===== config.mk =====
export PLATFORM = ihp-sg13g2
export DESIGN_NAME = morra_cinese_param_flat
export DESIGN_NICKNAME = d
export VERILOG_FILES = /design/src/rtl/morra_cinese_param_if.sv /design/src/rtl/morra_cinese_param.sv /design/src/flat_wrapper.sv
export SDC_FILE = /design/constraint.sdc
export NUM_CORES = 1
export LEC_CHECK = 0
export ABC_AREA = 1
export BUFFER_PORTS_ARGS = -buffer_cell sg13g2_buf_2
export CAP_MARGIN = 20
export CORE_UTILIZATION = 30
export CTS_CLUSTER_SIZE = 8
export DETAILED_ROUTE_END_ITERATION = 8
export GPL_TIMING_DRIVEN = 1
export SLEW_MARGIN = 15
export SYNTH_ARGS = -nofsm -noshare
export SYNTH_HDL_FRONTEND = slang
export SYNTH_SLANG_ARGS = --single-unit
export TNS_END_PERCENT = 100

===== constraint.sdc =====
create_clock -name clk -period 3.32 [get_ports clk]
set_input_delay 0.332 -clock clk [delete_from_list [all_inputs] [get_ports clk]]
set_output_delay 0.332 -clock clk [all_outputs]
set_load 0.01 [all_outputs]

===== src/rtl/morra_cinese_param_if.sv =====
// Handshake bundle between the player-input front end and the match controller.
// The front end drives the moves and strobes; the controller returns the round
// result, the match result and the number of valid rounds played.
interface morra_cinese_param_if #(
    parameter int MOVE_W = 2
);
    localparam int CNT_W = 2 * MOVE_W + 1;

    logic              INIZIA;
    logic              VALIDO;
    logic [MOVE_W-1:0] PRIMO;
    logic [MOVE_W-1:0] SECONDO;
    logic [1:0]        MANCHE;
    logic [1:0]        PARTITA;
    logic [CNT_W-1:0]  NMANCHE;

    modport master (
        output INIZIA, VALIDO, PRIMO, SECONDO,
        input  MANCHE, PARTITA, NMANCHE
    );

    modport slave (
        input  INIZIA, VALIDO, PRIMO, SECONDO,
        output MANCHE, PARTITA, NMANCHE
    );
endinterface


===== src/rtl/morra_cinese_param.sv =====
// Parametrised rock-paper-scissors match controller.
// Moves are sampled on VALIDO while a match is in progress; each valid round
// updates the round counter and the signed lead, and the match result is
// decided on the same edge as the deciding round. Once decided the match is
// frozen until INIZIA reloads the round limit and restarts it.
// A winner may not repeat its winning move in the very next round: that round
// is discarded. A tie, or another win, replaces or clears that restriction.
module morra_cinese_param #(
    parameter int MOVE_W     = 2,
    parameter int N_MOVES    = 3,
    parameter int MIN_MANCHE = 4,
    parameter int LEAD       = 2,
    parameter int EXTRA      = 4
) (
    input logic                 clk,
    input logic                 rst,
    morra_cinese_param_if.slave bus
);
    localparam int CNT_W = 2 * MOVE_W + 1;

    localparam logic [MOVE_W-1:0]      N_CODE    = MOVE_W'(N_MOVES);
    localparam logic [MOVE_W:0]        N_WIDE    = (MOVE_W + 1)'(N_MOVES);
    localparam logic [MOVE_W:0]        HALF      = (MOVE_W + 1)'((N_MOVES - 1) / 2);
    localparam logic [CNT_W-1:0]       MIN_CNT   = CNT_W'(MIN_MANCHE);
    localparam logic [CNT_W-1:0]       EXTRA_CNT = CNT_W'(EXTRA);
    localparam logic [CNT_W-1:0]       CNT_ONE   = CNT_W'(1);
    localparam logic signed [CNT_W:0]  LEAD_ONE  = (CNT_W + 1)'(1);
    localparam logic signed [CNT_W:0]  LEAD_POS  = (CNT_W + 1)'(LEAD);
    localparam logic signed [CNT_W:0]  LEAD_NEG  = -LEAD_POS;

    typedef enum logic [1:0] {
        IDLE = 2'd0,
        PLAY = 2'd1,
        DONE = 2'd2
    } state_t;

    state_t state, state_next;

    logic [CNT_W-1:0]      count, count_d, count_upd;
    logic [CNT_W-1:0]      limit, limit_d;
    logic signed [CNT_W:0] lead, lead_d, lead_upd;
    logic                  lock_v, lock_v_d;
    logic                  lock_p2, lock_p2_d;
    logic [MOVE_W-1:0]     lock_mv, lock_mv_d;
    logic [1:0]            manche, manche_d;
    logic [1:0]            partita, partita_d;

    logic                  evaluate;
    logic                  moves_ok;
    logic                  lock_hit;
    logic [MOVE_W:0]       diff;
    logic [MOVE_W:0]       diff_mod;
    logic [1:0]            round_res;
    logic [1:0]            decision;

    // Classify the sampled moves and work out the round and match outcome.
    always_comb begin
        evaluate  = (state == PLAY) && bus.VALIDO && !bus.INIZIA;
        moves_ok  = (bus.PRIMO != '0) && (bus.PRIMO <= N_CODE) &&
                    (bus.SECONDO != '0) && (bus.SECONDO <= N_CODE);
        lock_hit  = lock_v && (lock_p2 ? (bus.SECONDO == lock_mv)
                                       : (bus.PRIMO == lock_mv));
        diff      = {1'b0, bus.PRIMO} + N_WIDE - {1'b0, bus.SECONDO};
        diff_mod  = (diff >= N_WIDE) ? (diff - N_WIDE) : diff;
        round_res = 2'b00;
        if (evaluate && moves_ok && !lock_hit) begin
            if (bus.PRIMO == bus.SECONDO) begin
                round_res = 2'b11;
            end else if ((diff_mod != '0) && (diff_mod <= HALF)) begin
                round_res = 2'b01;
            end else begin
                round_res = 2'b10;
            end
        end
        count_upd = count + CNT_ONE;
        lead_upd  = lead;
        if (round_res == 2'b01) begin
            lead_upd = lead + LEAD_ONE;
        end else if (round_res == 2'b10) begin
            lead_upd = lead - LEAD_ONE;
        end
        decision = 2'b00;
        if ((count_upd >= MIN_CNT) && (lead_upd >= LEAD_POS)) begin
            decision = 2'b01;
        end else if ((count_upd >= MIN_CNT) && (lead_upd <= LEAD_NEG)) begin
            decision = 2'b10;
        end else if (count_upd == limit) begin
            decision = 2'b11;
        end
    end

    // Match state register.
    always_ff @(posedge clk or posedge rst) begin
        if (rst) begin
            state <= IDLE;
        end else begin
            state <= state_next;
        end
    end

    // Restart from any state on INIZIA; leave PLAY once a round decides the match.
    always_comb begin
        state_next = state;
        if (bus.INIZIA) begin
            state_next = PLAY;
        end else if ((state == PLAY) && (round_res != 2'b00) && (decision != 2'b00)) begin
            state_next = DONE;
        end
    end

    // Next values of the counters, lock and result registers.
    always_comb begin
        count_d   = count;
        limit_d   = limit;
        lead_d    = lead;
        lock_v_d  = lock_v;
        lock_p2_d = lock_p2;
        lock_mv_d = lock_mv;
        manche_d  = 2'b00;
        partita_d = partita;
        if (bus.INIZIA) begin
            limit_d   = {1'b0, bus.PRIMO, bus.SECONDO} + EXTRA_CNT;
            count_d   = '0;
            lead_d    = '0;
            lock_v_d  = 1'b0;
            partita_d = 2'b00;
        end else if (round_res != 2'b00) begin
            manche_d  = round_res;
            count_d   = count_upd;
            lead_d    = lead_upd;
            partita_d = decision;
            if (round_res == 2'b11) begin
                lock_v_d = 1'b0;
            end else begin
                lock_v_d  = 1'b1;
                lock_p2_d = (round_res == 2'b10);
                lock_mv_d = (round_res == 2'b10) ? bus.SECONDO : bus.PRIMO;
            end
        end
    end

    // Datapath registers, cleared immediately by reset.
    always_ff @(posedge clk or posedge rst) begin
        if (rst) begin
            count   <= '0;
            limit   <= '0;
            lead    <= '0;
            lock_v  <= 1'b0;
            lock_p2 <= 1'b0;
            lock_mv <= '0;
            manche  <= 2'b00;
            partita <= 2'b00;
        end else begin
            count   <= count_d;
            limit   <= limit_d;
            lead    <= lead_d;
            lock_v  <= lock_v_d;
            lock_p2 <= lock_p2_d;
            lock_mv <= lock_mv_d;
            manche  <= manche_d;
            partita <= partita_d;
        end
    end

    assign bus.MANCHE  = manche;
    assign bus.PARTITA = partita;
    assign bus.NMANCHE = count;

endmodule

===== src/flat_wrapper.sv =====
// flat-port wrapper written by rule: the top's interface ports become plain ports
module morra_cinese_param_flat 
#(
    parameter int MOVE_W     = 2,
    parameter int N_MOVES    = 3,
    parameter int MIN_MANCHE = 4,
    parameter int LEAD       = 2,
    parameter int EXTRA      = 4
)
  (clk, rst, bus_INIZIA, bus_VALIDO, bus_PRIMO, bus_SECONDO, bus_MANCHE, bus_PARTITA, bus_NMANCHE);
  morra_cinese_param_if #(.MOVE_W(MOVE_W)) bus_i ();
  input logic clk;
  input logic rst;
  input wire logic [$bits(bus_i.INIZIA)-1:0] bus_INIZIA;
  input wire logic [$bits(bus_i.VALIDO)-1:0] bus_VALIDO;
  input wire logic [$bits(bus_i.PRIMO)-1:0] bus_PRIMO;
  input wire logic [$bits(bus_i.SECONDO)-1:0] bus_SECONDO;
  output wire logic [$bits(bus_i.MANCHE)-1:0] bus_MANCHE;
  output wire logic [$bits(bus_i.PARTITA)-1:0] bus_PARTITA;
  output wire logic [$bits(bus_i.NMANCHE)-1:0] bus_NMANCHE;
  assign bus_i.INIZIA = bus_INIZIA;
  assign bus_i.VALIDO = bus_VALIDO;
  assign bus_i.PRIMO = bus_PRIMO;
  assign bus_i.SECONDO = bus_SECONDO;
  assign bus_MANCHE = bus_i.MANCHE;
  assign bus_PARTITA = bus_i.PARTITA;
  assign bus_NMANCHE = bus_i.NMANCHE;
  morra_cinese_param #(.MOVE_W(MOVE_W), .N_MOVES(N_MOVES), .MIN_MANCHE(MIN_MANCHE), .LEAD(LEAD), .EXTRA(EXTRA)) u_core (.clk(clk), .rst(rst), .bus(bus_i));
endmodule

==> reports/metrics.csv, run 1 <==
stage;metric;value;unit
status;status;finished clean;
global_routing;pin count of the biggest net entering global routing;9;
critical_path;critical path startpoint category;input port;
clocking;clk slew on worst S/H paths;50;ps
sta;Final min period;1821;ps
clocking;TritonCTS clock tree;done;
sta;final worst path period share;0.5483;
global_routing;vias in the first global route;1323;
clocking;post-CTS setup buffer count;0;
pwr;PwrDens;249.8;mW/mm^2
min_path;HP Class;reg2reg;
pwr;Sw Ratio;0.2258;
pwr;Reg power frac;0.644;
pwr;power share of the combinational group;0.193;
routing;# DRC;0;
routing;Vias;1278;
global_routing;first-pass GRT wire length;7.855;mm
clocking;Post-CTS Resized;0;
clocking;total clock sinks;26;
job;MaxCap Viol Count;0;
routing;routed vias/inst;5.532;
sta;Slew headroom;0.8746;
clocking;H-Tree Depth;2;
yosys;top-area cell type share of the netlist area;0.4477;
routing;Avg WL per Cell;20.21;um
routing;drt total wl;4.669;mm
place;post-DP HPWL;3.784;mm
floorplanning;Die Footprint;0.01752;mm^2
critical_path;CP Capture Type;flop;
yosys;post-synth net total;211;
yosys;Mapped Cells;203;
sta;Total Neg Setup Slack;0;ps
yosys;ranking of synthesized cells by area;dfrbpq_1 45%, nand2_1 11%, nand3_1 6.4%, xnor2_1 5.1%, inv_1 4.4%;
sta;Final Slew Violations;0;
clocking;Longest Clk Path Bufs;2;
critical_path;worst path required time;3400;ps
place;routability cong.;0.4468;
place;number of buffers added on ports;16;
sta;Final Skew;8.361;ps
sta;max-fanout violation count;0;
global_routing;total track usage;0.03977;
sta;unrepaired setup endpoints after global routing;no;
yosys;top-count cell post-synth;nand2_1;
floorplanning;Die H;132.4;um
pwr;Psw;174.5;uW
clocking;root buf cell;buf_4;
yosys;Synth cell types;26;
sta;Final setup viols;0;
clocking;Hold Buf Count CTS;0;
cells_and_area;synthesis-to-finish area growth;8.737;%
pwr;maximum VDD drop;3107;uV
sta;Hold Slack;298.0;ps
global_routing;GRT overflow;0;
critical_path;CP arrival;1900;ps
floorplanning;die width;132.4;um
critical_path;crit path kind;in2reg;
clocking;Num CTS Buffers;5;
yosys;Cell Area, Synth;0.002845;mm^2
yosys;syn avg cell area;14.01;um^2
floorplanning;FP Rows;25;
sta;Worst-Margin Slew;314.5;ps
cells_and_area;Util after Layout;0.3376;
floorplanning;Initial Util;0.3105;
yosys;top cells by count, synth;45 x nand2_1, 26 x dfrbpq_1, 23 x inv_1, 20 x nand3_1, 15 x nor2_1;
pwr;clock group share of total power;0.163;
routing;Iter 0 DRT Violations;53;
min_path;hold depth;2;
routing;Initial DRT Pass Iterations;4;
cells_and_area;Diodes inserted;0;
yosys;Ys Warns;1;
yosys;Synth Register Bits;26;
routing;Routed Antenna Nets;0;
global_routing;initial antenna violation count;0;
floorplanning;tap cells;0;
yosys;sequential fraction of the synthesis area;0.4477;
floorplanning;Ports;17;
pwr;Pint;597.8;uW
critical_path;FF-to-FF path depth;18;
sta;Final Hold Fails;0;
yosys;Top FF cell, synth;dfrbpq_1;
sta;Fmax;549.3;MHz
cells_and_area;layout cell share with drive strength beyond 1;0.1861;
critical_path;crit-path max FO;7;
yosys;Synth area leader;dfrbpq_1;
cells_and_area;Final #Nets;239;
floorplanning;core area;0.009163;mm^2
pwr;Leak Pwr;0.3887;uW
clocking;clock latency on the worst-skew pair;190;ps
-- metal layers --
layer / up-vias / global-route usage / wire (um)
Metal1: 719 / - / -
Metal2: 550 / 0.09849 / 2574
Metal3: 9 / 0.06461 / 2047
Metal4: 0 / 0 / 47
Metal5: - / 0 / 0
-- layout by cell type (no fill, tap or decap), drive strengths merged, types with 3 or more instances in the layout --
cell and count:
a21oi 9, buf 28, dfrbpq 26, inv 30
nand2 53, nand3 20, nand4 3, nor2 16
nor2b 9, nor3 4, o21ai 11, xnor2 10
xor2 4
-- critical path: stages --
cell	delay (ps)
buf_2	100
nor2_1	70
a21oi_1	90
nor2b_2	140
nor2b_2	160
buf_1	180
nand3_1	170
nor2_2	90
nand2_1	80
nand3_1	60
nand2_2	60
inv_1	50
nand3_1	120
nand3b_1	80
nand2_1	70
nor2b_2	40
-- power groups by stage --
stage	registers [uW]	logic, uW	clock network [uW]
after floorplan	501	112	0
after global placement	504	149	0
after detailed placement	504	149	0
after CTS	498	150	131
after global routing	500	171	144
final	498	149	126
-- metrics by stage --
step	power [uW]	worst slack, ps	instance area (um^2)	instances
floorplan	613.0	1729	2845	203
global placement	653.2	1318	3010	224
detailed placement	653.5	1307	3010	224
CTS	779.7	1507	3094	231
global route	815.4	1265	3094	231
finish	772.7	1499	3094	231
-- area by class of cell --
class                   count  area, um^2
inverters                  28       168.7
clock inverters             2       10.89
clock buffers               5       72.58
repair buffers             23       196.0
flip-flops and latches     26        1274
fillers                   616        6069
multi-input cells         147        1372
-- sequential cells by signal, summed over array words and instances (netlist names), 2 cells and up --
name and count:
u_core.bus.MANCHE 2, u_core.state 2, u_core.limit 5, u_core.bus.PARTITA 2, u_core.lock_mv 2, u_core.bus.NMANCHE 5, u_core.lead 6
-- logic make-up after synthesis --
family | synth area share
xor gates and xnor gates | 0.07143
DFF | 0.4477
buffers and inverters | 0.07015
AOI/OAI and AO/OA | 0.07270
and+or+nand+nor | 0.3380
-- final timing paths --
path,startpoint,endpoint,slack [ps]
setup / recovery,bus_PRIMO[0],u_core.state[0],1500
hold / removal,u_core.bus.PARTITA[1],u_core.bus.PARTITA[1],300
setup reg to reg,u_core.lock_p2,u_core.state[0],1530
hold reg to reg,u_core.bus.PARTITA[1],u_core.bus.PARTITA[1],300
max in group asynchronous,rst,u_core.limit[0],2310
min in group asynchronous,rst,u_core.state[0],460
Power figures use the tool's default switching activity.
==> run 2, diff against run 1 <==
- clock period: 3.32 -> 1.6 ns (I/O delays scaled with it)
==> reports/metrics.csv, run 2 (synthesized netlist as in run 1, its figures left out) <==
stage;metric;value;unit
status;status;finished clean;
pwr;power share of the combinational group;0.220;
place;Post-Place Worst Slack;-95.31;ps
routing;Routed Antenna Nets;0;
clocking;TritonCTS clock tree;done;
sta;Fmax;636.9;MHz
critical_path;Worst Setup SP;u_core.lock_p2;
sta;Setup WS post-layout;29.88;ps
routing;Initial DRT Pass Iterations;4;
pwr;Reg power frac;0.622;
clocking;Longest Clk Path Bufs;2;
cells_and_area;Reg area;0.001276;mm^2
floorplanning;core area;0.009163;mm^2
critical_path;crit-path max FO;5;
cells_and_area;Util after Layout;0.3620;
floorplanning;Die Footprint;0.01752;mm^2
cells_and_area;area of the multi-input gates;0.001412;mm^2
floorplanning;Die H;132.4;um
floorplanning;die width;132.4;um
sta;Final Skew;9.120;ps
critical_path;R2R Path Start;u_core.lock_p2;
place;number of buffers added on ports;16;
pwr;maximum VDD drop;3286;uV
global_routing;pin count of the biggest net entering global routing;9;
cells_and_area;fillers;619;
critical_path;FF-to-FF path depth;16;
sta;Total Neg Setup Slack;0;ps
cells_and_area;most frequent cells in the layout;36 x nand2_1, 29 x buf_1, 25 x inv_1, 25 x dfrbpq_1, 20 x nand3_1;
critical_path;crit-path max cell delay;220;ps
sta;Final min period;1570;ps
routing;drt total wl;4.839;mm
place;routability cong.;0.4449;
cells_and_area;Final #Nets;263;
clocking;total clock sinks;26;
critical_path;R2R Setup Slk;30;ps
global_routing;GRT overflow;0;
critical_path;crit path kind;reg2reg;
clocking;root buf cell;buf_4;
routing;Avg WL per Cell;18.98;um
sta;Slew headroom;0.9079;
cells_and_area;cell area after layout;0.003317;mm^2
cells_and_area;synthesis-to-finish area growth;16.58;%
critical_path;CP Capture Type;flop;
routing;# DRC;0;
critical_path;worst path required time;1680;ps
cells_and_area;Reg with most FFs;u_core.lead;
pwr;clock group share of total power;0.158;
cells_and_area;most common cell after layout, fill and taps aside;nand2_1;
cells_and_area;Diodes inserted;0;
place;placed instance area;0.003135;mm^2
sta;max-fanout violation count;0;
critical_path;slowest CP cell;dfrbpq_2;
clocking;Num CTS Buffers;5;
sta;final worst path period share;0.9813;
routing;Metal2 wire length;2.711;mm
sta;Final setup viols;0;
global_routing;vias in the first global route;1407;
clocking;H-Tree Depth;2;
min_path;HP Class;in2reg;
routing;top sig layer;Metal4;
cells_and_area;max reg flops;6;
critical_path;critical path startpoint category;flop;
pwr;Leak Pwr;0.3742;uW
sta;Final Hold Fails;0;
pwr;Pint;1282;uW
sta;unrepaired setup endpoints after global routing;yes;
pwr;Psw;389.4;uW
critical_path;Worst path most repeated cell;nand2_2;
global_routing;initial antenna violation count;0;
floorplanning;Ports;17;
place;post-DP HPWL;3.805;mm
critical_path;CP Capture Point;u_core.state[0];
global_routing;first-pass GRT wire length;7.898;mm
clocking;Hold Buf Count CTS;0;
critical_path;CP arrival;1650;ps
critical_path;cell breakdown of the critical path;inv_4, nand2_2, nand2_2, nand2_2, nand2_2, nor2b_2, nor3_2, buf_1, nand2_1, nand3_1, nand2_2, nor2_1, nand3_1, nand3b_1, nand2_2, nor2b_2;
routing;Vias;1380;
global_routing;total track usage;0.03954;
floorplanning;FP Rows;25;
pwr;Sw Ratio;0.2329;
cells_and_area;layout cell share with drive strength beyond 1;0.2235;
routing;WL Metal3;2.077;mm
floorplanning;tap cells;0;
min_path;hold_sp;bus_SECONDO[0];
clocking;clock latency on the worst-skew pair;200;ps
sta;Final Slew Violations;0;
routing;routed length on Metal4;49;um
routing;Iter 0 DRT Violations;46;
pwr;PwrDens;504.0;mW/mm^2
clocking;clk slew on worst S/H paths;50;ps
sta;Worst-Margin Slew;231.0;ps
routing;routed vias/inst;5.412;
job;MaxCap Viol Count;0;
floorplanning;Initial Util;0.3105;
pwr;Power Total;1672;uW
critical_path;reg2reg end;u_core.state[0];
run 2: cell types whose count changed in the layout (fill, tap and decap cells not counted), moves of 2 or more:
cell | previous run | this run
buf_2 | 16 | 18
nor2b_1 | 3 | 1
buf_1 | 7 | 29
nor2b_2 | 6 | 8
nand2_1 | 45 | 36
nand2_2 | 8 | 17
run 2: what timing repair did:
| item | in CTS | in global routing |
|---|---|---|
| hold endpoints to repair | 0 | 0 |
| pin swaps | 0 | 6 |
| setup buffers | 1 | 6 |
| setup endpoints to repair | 1 | 4 |
| gates resized for setup | 2 | 12 |
run 2: stage by stage:
stage	cells	hold slack, ps
after detailed placement	241	290.9
after floorplan	203	236.3
after global routing	255	167.2
after global placement	241	286.6
after CTS	249	157.7
final	255	168.5
run 2: how the worst min path moves through the flow:
stage	cells after the start	end
6_report	3	u_core.limit[0]
3_3_place_gp	2	u_core.bus.PARTITA[1]
5_1_grt	3	u_core.limit[0]
2_1_floorplan	1	u_core.limit[2]
4_1_cts	3	u_core.limit[0]
3_5_place_dp	2	u_core.bus.PARTITA[0]
run 2: cell type report:
class,count,area share
sequential,26,0.3846
clock inverter,2,0.003282
clock buffer,5,0.02188
multi-input combinational,147,0.4256
timing repair buffer,47,0.1127
inverter,28,0.05197
run 2: worst max-delay path, delay by kind of cell, from the launching register on:
| kind | cells | cell delay, ps |
|---|---|---|
| buf+inv | 2 | 160 |
| simple gates | 14 | 1080 |
| flops | 1 | 220 |
run 2: metal layers:
layer,vias to the layer above,GRT usage
Metal2,600,0.09903
Metal3,12,0.06340
Metal1,768,-
Metal5,-,0
Metal4,0,0
run 2: power groups by stage:
stage          Sequential [uW]  Clock, uW  Combinational, uW
3_5_place_dp              1050          0                322
5_1_grt                   1050        300                413
2_1_floorplan             1040          0                232
4_1_cts                   1040        274                324
6_report                  1040        265                368
3_3_place_gp              1040          0                320
==> run 3, diff against run 2 <==
- PLACE_DENSITY_LB_ADDON: unset -> 0.1
==> reports/metrics.csv, run 3 (synthesized netlist as in run 1, its figures left out) <==
stage;metric;value;unit
min_path;hold_sp;bus_PRIMO[0];
critical_path;crit-path max FO;4;
critical_path;slowest CP cell;dfrbpq_2;
clocking;TritonCTS clock tree;done;
floorplanning;Ports;17;
global_routing;initial antenna violation count;0;
clocking;clk slew on worst S/H paths;60;ps
clocking;H-Tree Depth;2;
global_routing;vias in the first global route;1516;
sta;final worst path period share;0.9825;
sta;Final Hold Fails;0;
critical_path;FF-to-FF path depth;20;
clocking;clock latency on the worst-skew pair;200;ps
sta;Final Skew;9.138;ps
global_routing;pin count of the biggest net entering global routing;9;
critical_path;worst path required time;1680;ps
pwr;Leak Pwr;0.3649;uW
pwr;Power Total;1719;uW
clocking;total clock sinks;26;
critical_path;cell breakdown of the critical path;inv_4, nand2_2, nand2_1, nand2_1, nand2_2, nor2b_2, nor2b_2, nand3_1, buf_1, nand2_1, nand2_2, nand2_2, nand2_2, nor2_2, nand3_1, nand2_2, nand2_2, nand2_2, nand2_1, nor2b_2;
cells_and_area;synthesis-to-finish area growth;22.77;%
floorplanning;Initial Util;0.3105;
global_routing;total track usage;0.04500;
clocking;Num CTS Buffers;5;
global_routing;first-pass GRT wire length;8.913;mm
sta;Worst-Margin Slew;255.1;ps
clocking;root buf cell;buf_4;
place;routability cong.;0.4460;
floorplanning;tap cells;0;
routing;Avg WL per Cell;19.69;um
critical_path;crit path kind;reg2reg;
floorplanning;die width;132.4;um
critical_path;WP buf/inv;2;
pwr;maximum VDD drop;4684;uV
routing;drt total wl;5.435;mm
floorplanning;FP Rows;25;
min_path;HP Class;in2reg;
min_path;hold depth;3;
sta;Final Slew Violations;0;
sta;max-fanout violation count;0;
cells_and_area;Reg with most FFs;u_core.lead;
cells_and_area;max reg flops;6;
pwr;PwrDens;492.1;mW/mm^2
routing;Iter 0 DRT Violations;58;
routing;Initial DRT Pass Iterations;4;
global_routing;GRT overflow;0;
critical_path;reg2reg end;u_core.state[0];
sta;unrepaired setup endpoints after global routing;yes;
routing;# DRC;0;
cells_and_area;most frequent cells in the layout;49 x buf_1, 35 x nand2_1, 25 x inv_1, 25 x dfrbpq_1, 20 x nand3_1;
cells_and_area;fillers;620;
sta;Slew headroom;0.8983;
critical_path;R2R Path Start;u_core.lock_p2;
critical_path;CP Capture Type;flop;
clocking;Longest Clk Path Bufs;2;
sta;Hold Slack;236.1;ps
sta;Fmax;636.1;MHz
floorplanning;Die H;132.4;um
critical_path;critical path startpoint category;flop;
routing;Vias;1424;
cells_and_area;most common cell after layout, fill and taps aside;buf_1;
min_path;Hold EP;u_core.limit[2];
routing;routed vias/inst;5.159;
cells_and_area;Final #Nets;284;
critical_path;crit-path max cell delay;220;ps
critical_path;CP arrival;1650;ps
cells_and_area;layout cell share with drive strength beyond 1;0.2174;
critical_path;Worst path most repeated cell;nand2_2;
critical_path;R2R Setup Slk;30;ps
status;status;finished clean;
floorplanning;Die Footprint;0.01752;mm^2
routing;Routed Antenna Nets;0;
critical_path;CP top delay family;simple AND/OR/NAND/NOR gates;
cells_and_area;Diodes inserted;0;
place;post-DP HPWL;4.332;mm
floorplanning;core area;0.009163;mm^2
job;MaxCap Viol Count;0;
sta;Final setup viols;0;
place;number of buffers added on ports;16;
sta;Final min period;1572;ps
run 3: area by class of cell:
type                       instances  area (um^2)  area share
sequential                        26         1276      0.3652
clock buffer                       5        72.58     0.02078
inverter                          28        172.4     0.04935
timing repair buffer              68        542.5      0.1553
clock inverter                     2        10.89    0.003117
multi-input combinational        147         1419      0.4062
run 3: stage by stage:
step           setup slack, ps  std cells  utilization  cell area [um^2]  setup TNS [ps]
6_report                 27.99        276       0.3812              3493               0
2_1_floorplan            175.9        203            -              2845               0
5_1_grt                 -139.7        276       0.3812              3493          -525.8
3_5_place_dp            -75.55        261       0.3580              3280          -286.0
3_3_place_gp            -138.8        261       0.3580              3280          -524.6
4_1_cts                  9.881        268       0.3679              3371               0
run 3: report_power, final:
| part | internal (uW) | switching (uW) |
|---|---|---|
| Sequential | 989 | 41.4 |
| Combinational | 200 | 220 |
| Clock | 120 | 149 |
run 3: what timing repair did:
action,4_1_cts,5_1_grt
pin swaps,0,9
gates cloned,0,0
endpoints found under the setup margin,4,4
resized for setup,3,13
setup buffers,0,8
hold buffers,0,0
run 3: worst max path at each step:
stage,start,to,slack [ps],cells past startpoint
floorplan,u_core.lock_p2,u_core.state[0],180,18
global placement,bus_PRIMO[1],u_core.bus.PARTITA[1],-140,15
detailed placement,bus_PRIMO[1],u_core.state[0],-80,15
CTS,u_core.lock_p2,u_core.state[0],10,17
global route,u_core.lock_p2,u_core.bus.PARTITA[1],-140,16
finish,u_core.lock_p2,u_core.state[0],30,20
run 3: per-layer routing:
layer | vias up | part of all wire | wire (um) | GRT usage
Metal1 | 808 | - | - | -
Metal2 | 604 | 0.55 | 2989 | 0.1079
Metal3 | 12 | 0.44 | 2366 | 0.07575
Metal4 | 0 | 0.015 | 79 | 0
Metal5 | - | 0 | 0 | 0
run 3: tightest hold or removal path, delay by kind of cell:
family	cells	cell delay (ps)
compound gates	1	60
buf+inv	2	200
